$ cat config.mk
export PLATFORM = ihp-sg13g2
export DESIGN_NAME = i2c_target_rx
export DESIGN_NICKNAME = d
export VERILOG_FILES = /design/src/rtl/i2c_target_rx.sv
export SDC_FILE = /design/constraint.sdc
export NUM_CORES = 1
export LEC_CHECK = 0
export BUFFER_PORTS_ARGS = -buffer_cell sg13g2_buf_2
export CORE_UTILIZATION = 55
export CTS_CLUSTER_DIAMETER = 100
export CTS_CLUSTER_SIZE = 8
export DETAILED_ROUTE_END_ITERATION = 10
export GPL_ROUTABILITY_DRIVEN = 0
export PLACE_DENSITY = 0.77
export SLEW_MARGIN = 25
export SYNTH_ARGS = -nofsm -noshare
export SYNTH_HDL_FRONTEND = slang
export SYNTH_SLANG_ARGS = --single-unit
$ cat constraint.sdc
create_clock -name CLK -period 1.8 [get_ports CLK]
set_clock_uncertainty 0.05 [all_clocks]
set_input_delay 0.18 -clock CLK [delete_from_list [all_inputs] [get_ports CLK]]
set_output_delay 0.18 -clock CLK [all_outputs]
set_load 0.05 [all_outputs]
$ cat src/rtl/i2c_target_rx.sv
// I2C target receive engine: filters SCL/SDA, detects START/STOP, matches a 7-bit write
// address, ACKs accepted bytes and hands them to fabric as one-cycle rx_valid pulses.
module i2c_target_rx #(
    parameter logic [6:0]  TGT_ADDR = 7'h50,
    parameter int unsigned FILT_LEN = 3
) (
    input  logic       CLK,
    input  logic       rst,
    input  logic       scl_in,
    input  logic       sda_in,
    output logic       sda_drive_low,
    output logic [7:0] rx_data,
    output logic       rx_valid,
    input  logic       rx_ready,
    output logic       start_det,
    output logic       stop_det,
    output logic       busy
);

    localparam logic [2:0] IDLE     = 3'd0;
    localparam logic [2:0] ADDR     = 3'd1;
    localparam logic [2:0] ADDR_ACK = 3'd2;
    localparam logic [2:0] DATA     = 3'd3;
    localparam logic [2:0] DATA_ACK = 3'd4;
    localparam logic [2:0] IGNORE   = 3'd5;

    // Index 0 = SCL, index 1 = SDA for all input-path registers.
    logic [1:0]      s1_q, s2_q, filt_q, filt_d, prev_q;
    logic [1:0][3:0] fcnt_q, fcnt_d;

    logic [2:0] state_q, state_d;
    logic [3:0] cnt_q, cnt_d;
    logic [7:0] shift_q, shift_d;
    logic [7:0] rx_data_q, rx_data_d;
    logic       drive_q, drive_d;
    logic       slot_q, slot_d;
    logic       ack_q, ack_d;
    logic       rx_valid_q, rx_valid_d;
    logic       start_q, start_d;
    logic       stop_q, stop_d;
    logic       busy_q, busy_d;

    logic scl_rise, scl_fall, sda_rise, sda_fall, start_ev, stop_ev;

    always_comb begin
        for (int i = 0; i < 2; i++) begin
            filt_d[i] = filt_q[i];
            fcnt_d[i] = 4'd0;
            if (s2_q[i] != filt_q[i]) begin
                if (fcnt_q[i] == 4'(FILT_LEN - 1)) begin
                    filt_d[i] = s2_q[i];
                end else begin
                    fcnt_d[i] = fcnt_q[i] + 4'd1;
                end
            end
        end
    end

    assign scl_rise = filt_q[0] & ~prev_q[0];
    assign scl_fall = ~filt_q[0] & prev_q[0];
    assign sda_rise = filt_q[1] & ~prev_q[1];
    assign sda_fall = ~filt_q[1] & prev_q[1];
    assign start_ev = sda_fall & filt_q[0];
    assign stop_ev  = sda_rise & filt_q[0];

    always_comb begin
        state_d    = state_q;
        cnt_d      = cnt_q;
        shift_d    = shift_q;
        rx_data_d  = rx_data_q;
        drive_d    = drive_q;
        slot_d     = slot_q;
        ack_d      = ack_q;
        rx_valid_d = 1'b0;
        start_d    = 1'b0;
        stop_d     = 1'b0;
        busy_d     = busy_q;

        if (start_ev) begin
            drive_d = 1'b0;
            cnt_d   = 4'd0;
            slot_d  = 1'b0;
            start_d = 1'b1;
            busy_d  = 1'b1;
            state_d = ADDR;
        end else if (stop_ev) begin
            drive_d = 1'b0;
            cnt_d   = 4'd0;
            slot_d  = 1'b0;
            stop_d  = 1'b1;
            busy_d  = 1'b0;
            state_d = IDLE;
        end else begin
            case (state_q)
                ADDR, DATA: begin
                    if (scl_rise) begin
                        shift_d = {shift_q[6:0], filt_q[1]};
                        cnt_d   = cnt_q + 4'd1;
                        if (cnt_q == 4'd7) begin
                            slot_d = 1'b0;
                            if (state_q == ADDR) begin
                                state_d = (shift_d[7:1] == TGT_ADDR && !shift_d[0]) ?
                                          ADDR_ACK : IGNORE;
                            end else begin
                                ack_d   = rx_ready;
                                state_d = DATA_ACK;
                                if (rx_ready) begin
                                    rx_data_d  = shift_d;
                                    rx_valid_d = 1'b1;
                                end
                            end
                        end
                    end
                end
                // First SCL fall opens the ACK slot, the second closes it.
                ADDR_ACK, DATA_ACK: begin
                    if (scl_fall) begin
                        if (!slot_q) begin
                            drive_d = (state_q == ADDR_ACK) ? 1'b1 : ack_q;
                            slot_d  = 1'b1;
                        end else begin
                            drive_d = 1'b0;
                            slot_d  = 1'b0;
                            cnt_d   = 4'd0;
                            state_d = (state_q == ADDR_ACK || ack_q) ? DATA : IGNORE;
                        end
                    end
                end
                IGNORE:  drive_d = 1'b0;
                IDLE:    drive_d = 1'b0;
                default: begin
                    drive_d = 1'b0;
                    state_d = IDLE;
                end
            endcase
        end
    end

    always_ff @(posedge CLK or negedge rst) begin
        if (!rst) begin
            s1_q       <= 2'b11;
            s2_q       <= 2'b11;
            filt_q     <= 2'b11;
            prev_q     <= 2'b11;
            fcnt_q     <= '0;
            state_q    <= IDLE;
            cnt_q      <= 4'd0;
            shift_q    <= 8'h00;
            rx_data_q  <= 8'h00;
            drive_q    <= 1'b0;
            slot_q     <= 1'b0;
            ack_q      <= 1'b0;
            rx_valid_q <= 1'b0;
            start_q    <= 1'b0;
            stop_q     <= 1'b0;
            busy_q     <= 1'b0;
        end else begin
            s1_q       <= {sda_in, scl_in};
            s2_q       <= s1_q;
            filt_q     <= filt_d;
            prev_q     <= filt_q;
            fcnt_q     <= fcnt_d;
            state_q    <= state_d;
            cnt_q      <= cnt_d;
            shift_q    <= shift_d;
            rx_data_q  <= rx_data_d;
            drive_q    <= drive_d;
            slot_q     <= slot_d;
            ack_q      <= ack_d;
            rx_valid_q <= rx_valid_d;
            start_q    <= start_d;
            stop_q     <= stop_d;
            busy_q     <= busy_d;
        end
    end

    assign sda_drive_low = drive_q;
    assign rx_data       = rx_data_q;
    assign rx_valid      = rx_valid_q;
    assign start_det     = start_q;
    assign stop_det      = stop_q;
    assign busy          = busy_q;

endmodule

==> metrics.txt, run 1 <==
Antenna Cells 0; io pins 18; CP dominant cell by count a22oi_1; Final Critical Period 1.32 ns; synthesized area about 3700 µm²; synthesized netlist cell count 180; area delta synth->final 9.68%; Routed Antenna Nets 0; core area ~6400 µm²; CTS sink count 45; fraction of layout cells with a size suffix above 1 0.159; hold_sp rx_ready; Fmax achieved 759 MHz; endpoints failing setup 0; # Taps 0; total global routing overflow 0; status finished, final reports clean; commonest non-fill, non-tap cell in the layout dfrbpq_1; Worst Hold Path EP rx_valid$_DFF_PN0_; R2R Setup Slk 0.48 ns; WP data required approximately 1.9 ns; period utilisation layout 0.732; Die H between 100 and 150 µm; post-synthesis net count 185; pin count of the biggest net entering global routing 9; die area ~14000 µm²; Placed Area around 3800 µm²; Max Cap Viol 0; total number of H-tree levels 3; FP Rows 21; relative slew slack 0.896; slack of the critical path around 0.48 ns; pwr/cell area 693 nW/µm²; Clock Latency Late Sink 0.22 ns; worst-path cell chain buf_1 -> nor2b_1 -> and3_1 -> a22oi_1 -> a22oi_1 -> mux2_1; worst-path fanout max 8; CTS tree done; setup TNS 0 ns; I/O Buffers 17; Hold Path Stages 3; RSZ-0062 raised after global routing no; #FFs+latches synth between 40 and 50; commonest cells after routing, fill and taps aside dfrbpq_1, buf_2, nand2_1, nor2_1, inv_1; final wirelength between 5000 and 6000 µm; Post-Syn Area per Cell a little over 20 µm²; Leak 170 nW; HP Class primary input to flip-flop; DP HPWL 4030 µm; nets around 220; R2R Path End state_q[0]$_DFFE_PN0P_; final hold vios 0; Least-Margin Pin Slew 0.261 ns; DR WL/cell roughly 24 µm; Via Count around 1400; initial core utilization 0.570; design area 4030 µm²; Seq/Total Area, Yosys 0.600; DR vias/cell 6.26; Worst setup SP type flip-flop; CP Class flip-flop to flip-flop; DRC errors left 0; Crit path arrival time 1.37 ns; critical path capture point type flip-flop; Worst-path clk slew 0.04 ns; cell family with most CP delay simple AND/OR/NAND/NOR gates; post-synthesis cell type count 27; largest stage delay on the critical path about 0.20 ns; reg2reg path depth 6; FF-to-FF Start filt_q[0]$_DFFE_PN1P_; Fillers approximately 330; initial antenna violation count 0; Place WS about 0.50 ns; Root Buffer buf_4; DRT iter0 DRCs 67; CP Buf/Inv Count 1; Max Slew Vio Count 0; Synth Flop Type dfrbpq_1; Critical-path top delay cell mux2_1; CTS max path bufs 2; CTS Buf Count 9; vias in the first global route around 1400; die width 117 µm; Core Util, Final 0.626; total track usage 0.0585; TritonRoute pass-1 iters 6; Peak VDD IR ~4.8 mV; max-fanout violation count 0; first-pass GRT wire length about 8900 µm; Synth Warn # 1
## cell families (layout without fill, tap and decap cells)
logic type	Yosys count	after routing	synth area share
XOR/XNOR	9	9	0.0356
AND/OR/NAND/NOR	70	70	0.169
flip-flops	45	45	0.600
AO/OA/AOI/OAI	26	26	0.0716
multiplexers	18	18	0.0924
buffers and inverters	12	52	0.0311
## synth_stat cells (2+ instances only)
library cell / number / share of area
a21oi_1: 7 / 0.017
nand3b_1: 4 / 0.014
a21o_1: 6 / 0.021
a22oi_1: 3 / 0.0089
mux2_2: 7 / 0.038
nor3_1: 5 / 0.012
inv_1: 10 / 0.015
and2_1: 2 / 0.0049
nor2b_1: 5 / 0.012
nand2_1: 15 / 0.030
o21ai_1: 10 / 0.025
mux2_1: 11 / 0.054
nand4_1: 2 / 0.0059
nand3_1: 7 / 0.017
nor2_1: 15 / 0.030
xor2_1: 6 / 0.024
xnor2_1: 3 / 0.012
dfrbpq_1: 45 / 0.60
nand2b_1: 9 / 0.022
## registers in the layout, summed over array words and instances (netlist names), 2 cells and up
| register | flops |
|---|---|
| fcnt_q | 8 |
| s2_q | 2 |
| prev_q | 2 |
| rx_data | 8 |
| s1_q | 2 |
| shift_q | 7 |
| filt_q | 2 |
| cnt_q | 4 |
| state_q | 3 |
## routing by layer
layer | track usage | routed length, µm | up-vias
Metal5 | 0 | 0 | -
Metal4 | 0 | 115 | 0
Metal3 | 0.0894 | 2210 | 28
Metal2 | 0.153 | 2900 | 618
Metal1 | - | - | 732
## worst max path at each step
| stage | from | to | slack, ns | cells past startpoint |
|---|---|---|---|---|
| 2_1_floorplan | filt_q[1]$_DFFE_PN1P_ | rx_data[1]$_DFFE_PN0P_ | 0.56 | 6 |
| 3_3_place_gp | filt_q[1]$_DFFE_PN1P_ | state_q[0]$_DFFE_PN0P_ | 0.51 | 6 |
| 3_5_place_dp | filt_q[0]$_DFFE_PN1P_ | state_q[0]$_DFFE_PN0P_ | 0.50 | 6 |
| 4_1_cts | filt_q[0]$_DFFE_PN1P_ | state_q[0]$_DFFE_PN0P_ | 0.49 | 6 |
| 5_1_grt | filt_q[0]$_DFFE_PN1P_ | state_q[0]$_DFFE_PN0P_ | 0.36 | 6 |
| 6_report | filt_q[0]$_DFFE_PN1P_ | state_q[0]$_DFFE_PN0P_ | 0.48 | 6 |
## cell type report
| cell class | count | area [µm²] | area share |
|---|---|---|---|
| Sequential cell | 45 | 2200 | 0.547 |
| Multi-Input combinational cell | 123 | 1350 | 0.336 |
| Timing Repair Buffer | 30 | 269 | 0.0667 |
| Clock buffer | 9 | 131 | 0.0324 |
| Inverter | 10 | 54.4 | 0.0135 |
| Clock inverter | 3 | 16.3 | 0.00405 |
## stage by stage
stage	power [mW]	cells	hold slack (ns)
after floorplan	2.28	180	0.134
after global placement	2.38	206	0.134
after detailed placement	2.41	206	0.137
after CTS	2.81	219	0.00211
after global routing	2.94	220	0.0994
final	2.79	220	0.105
## worst min-delay path, cell delays in order
cell	delay [ns]
buf_2	0.06
nand4_1	0.06
inv_1	0.04
## what timing repair did
action                    4_1_cts  5_1_grt
resized for setup               0        0
hold buffers                    1        1
hold endpoints to repair        1        1
setup buffers                   0        0
## where the power goes
| group | total (mW) | switching (mW) | internal (mW) |
|---|---|---|---|
| logic | 0.644 | 0.357 | 0.287 |
| clock network | 0.391 | 0.203 | 0.188 |
| registers | 1.76 | 0.117 | 1.64 |
| total | 2.79 | 0.678 | 2.12 |
(Power assumes the default switching activity.)
==> run 2, diff against run 1 <==
- ABC_AREA: default -> 1
- clock period: 1.8 -> 1.3 ns (I/O delays scaled with it)
==> metrics.txt, run 2 <==
status finished, final reports clean; largest area contributor in the netlist dfrbpq_1; total track usage 0.0610 (+0.00251); first-pass GRT wire length 9600 µm (+8.1%); GRT Metal3 Usage 0.0946 (+0.00526); FP Rows 21 (unchanged); final wirelength 5720 µm (+9.7%); Fmax achieved 855 MHz (+13%); synthesized area 3850 µm² (+4.8%); setup TNS 0 ns (unchanged); grt peak-use layer Metal2; Routed Antenna Nets 0 (unchanged); HP Class primary input to async pin; core area 6590 µm² (+2.4%); Critical-path top delay cell dfrbpq_2; combinational power share 0.292 (+0.061); Worst-path clk slew 0.05 ns (about the same); Crit path arrival time 1.23 ns (-0.14 ns); Peak VDD IR 5.63 mV (+17%); CTS tree done; nets 315 (+41%); final hold vios 0 (unchanged); Least-Margin Pin Slew 0.238 ns (-0.0228 ns); pwr/cell area 971 nW/µm² (+40%); GR Layer Usage Metal2 0.157 (+0.00378); total number of H-tree levels 3 (unchanged); #FFs+latches synth 45 (unchanged); initial antenna violation count 0 (unchanged); count leader, synth nand2_1; largest stage delay on the critical path 0.23 ns (+0.03 ns); Sequential Area 2210 µm² (about the same); DP HPWL 4430 µm (+9.9%); CTS Buf Count 9 (unchanged); Root Buffer buf_4; multi-input logic area 1480 µm² (+9.4%); DR WL/cell 18.4 µm (-22%); initial core utilization 0.584 (+0.0138); die width 119 µm (+1.7%); Seq/Total Area, Yosys 0.573 (-0.0277); max-fanout violation count 0 (unchanged); # Taps 0 (unchanged); relative slew slack 0.905 (+0.00910); commonest non-fill, non-tap cell in the layout nand2_1; RSZ-0062 raised after global routing no; fraction of layout cells with a size suffix above 1 0.148 (-0.0112); Worst setup SP type flip-flop; Post-Syn Area per Cell 15.0 µm² (-26%); endpoints failing setup 0 (unchanged); CP Class flip-flop to flip-flop; top post-synthesis cells by count nand2_1, dfrbpq_1, nor2_1; pin count of the biggest net entering global routing 9 (unchanged); die area 14100 µm² (+3.4%); I/O Buffers 17 (unchanged); Via Count 1659 (+20%); worst-path fanout max 8 (unchanged); Placed Area 4170 µm² (+8.4%); Leak 159 nW (-6.6%); Synth top area share 0.573 (-0.0277); Core Util, Final 0.671 (+0.0453); P_sw 1.24 mW (+83%); Sw Ratio 0.290 (+0.0470); Fillers 330 (+0.30%); synthesized netlist cell count 256 (+42%); DRT iter0 DRCs 53 (-21%); DR vias/cell 5.33 (-15%); clock power share 0.129 (-0.011); TritonRoute pass-1 iters 4 (-2); Final Critical Period 1.17 ns (-0.149 ns); sequential share of power 0.579 (-0.050); total global routing overflow 0 (unchanged); CTS max path bufs 2 (unchanged); area delta synth->final 14.8%; worst-path cell chain inv_2 -> nor3_2 -> nor2_2 -> buf_2 -> nand3_1 -> nand2_1 -> nor2_2 -> nand2_1 -> nand2_1; io pins 18 (unchanged); design area 4420 µm² (+9.8%); DRC errors left 0 (unchanged); Synth Warn # 1 (unchanged); WP data required 1.36 ns (-0.49 ns); critical path capture point type flip-flop; period utilisation layout 0.899 (+0.167); post-synthesis net count 261 (+41%); Max Cap Viol 0 (unchanged); Internal Power 3.05 mW (+44%); Metal4 GRT Util 0 (unchanged); vias in the first global route 1698 (+19%); CTS sink count 45 (unchanged); Max Slew Vio Count 0 (unchanged); commonest cells after routing, fill and taps aside nand2_1, dfrbpq_1, nor2_1; post-synthesis cell type count 22 (-19%); most area-consuming cells after synthesis dfrbpq_1, nand2_1, nor2_1; Die H 119 µm (+1.7%); CP dominant cell by count nand2_1; Antenna Cells 0 (unchanged); Synth Flop Type dfrbpq_1; Clock Latency Late Sink 0.23 ns (about the same)
-- run 2: per-stage QoR --
step | setup slack (ns) | power (mW) | hold WS (ns) | instances
floorplan | 0.163 | 3.32 | 0.131 | 256
finish | 0.131 | 4.29 | 0.107 | 311
global route | 0.00914 | 4.58 | 0.0922 | 311
CTS | 0.00468 | 4.24 | 0.0993 | 309
global placement | 0.0167 | 3.65 | 0.136 | 294
detailed placement | 0.000902 | 3.68 | 0.138 | 294
-- run 2: logic make-up after synthesis --
kind of cell    count (synthesis)  synth area share
simple gates                  155             0.312
flops                          45             0.573
buf+inv                        32            0.0523
compound gates                 20            0.0481
xor+xnor                        4            0.0151
-- run 2: routing by layer --
| layer | routed length, µm | part of all wire |
|---|---|---|
| Metal2 | 3270 | 0.57 |
| Metal3 | 2400 | 0.42 |
| Metal4 | 54 | 0.0094 |
| Metal5 | 0 | 0 |
-- run 2: what timing repair did --
action	4_1_cts	5_1_grt
resized for setup	1	10
setup endpoints to repair	3	22
setup buffers	1	2
endpoints found under the hold margin	2	0
pin swaps	1	1
hold buffers	2	0
-- run 2: final timing paths --
check | from | slack [ns] | to | cells past startpoint
setup reg to reg | filt_q[1]$_DFFE_PN1P_ | 0.13 | cnt_q[3]$_DFFE_PN0P_ | 9
min in group CLK | rx_ready | 0.11 | rx_valid$_DFF_PN0_ | 4
max in group asynchronous | rst | 0.71 | s2_q[1]$_DFF_PN1_ | 3
hold reg to reg | s1_q[1]$_DFF_PN1_ | 0.15 | s2_q[1]$_DFF_PN1_ | 0
hold / removal | rst | 0.11 | shift_q[3]$_DFFE_PN0P_ | 1
setup / recovery | filt_q[1]$_DFFE_PN1P_ | 0.13 | cnt_q[3]$_DFFE_PN0P_ | 9
-- run 2: cell type report --
type,instances,area share
Clock buffer,9,0.0295
Clock inverter,3,0.00369
Inverter,30,0.0402
Multi-Input combinational cell,179,0.335
Sequential cell,45,0.499
Timing Repair Buffer,45,0.0927
-- run 2: critical path, delay by kind of cell, from the launching register on --
| kind | cells | cell delay [ns] |
|---|---|---|
| and+or+nand+nor | 7 | 0.58 |
| DFF | 1 | 0.23 |
| buffers and inverters | 2 | 0.19 |
-- run 2: power groups by stage --
stage	combinational, mW	clock [mW]	sequential (mW)
floorplan	0.767	0	2.56
global placement	1.16	0	2.49
detailed placement	1.17	0	2.51
CTS	1.19	0.570	2.48
global route	1.44	0.629	2.52
finish	1.25	0.555	2.49
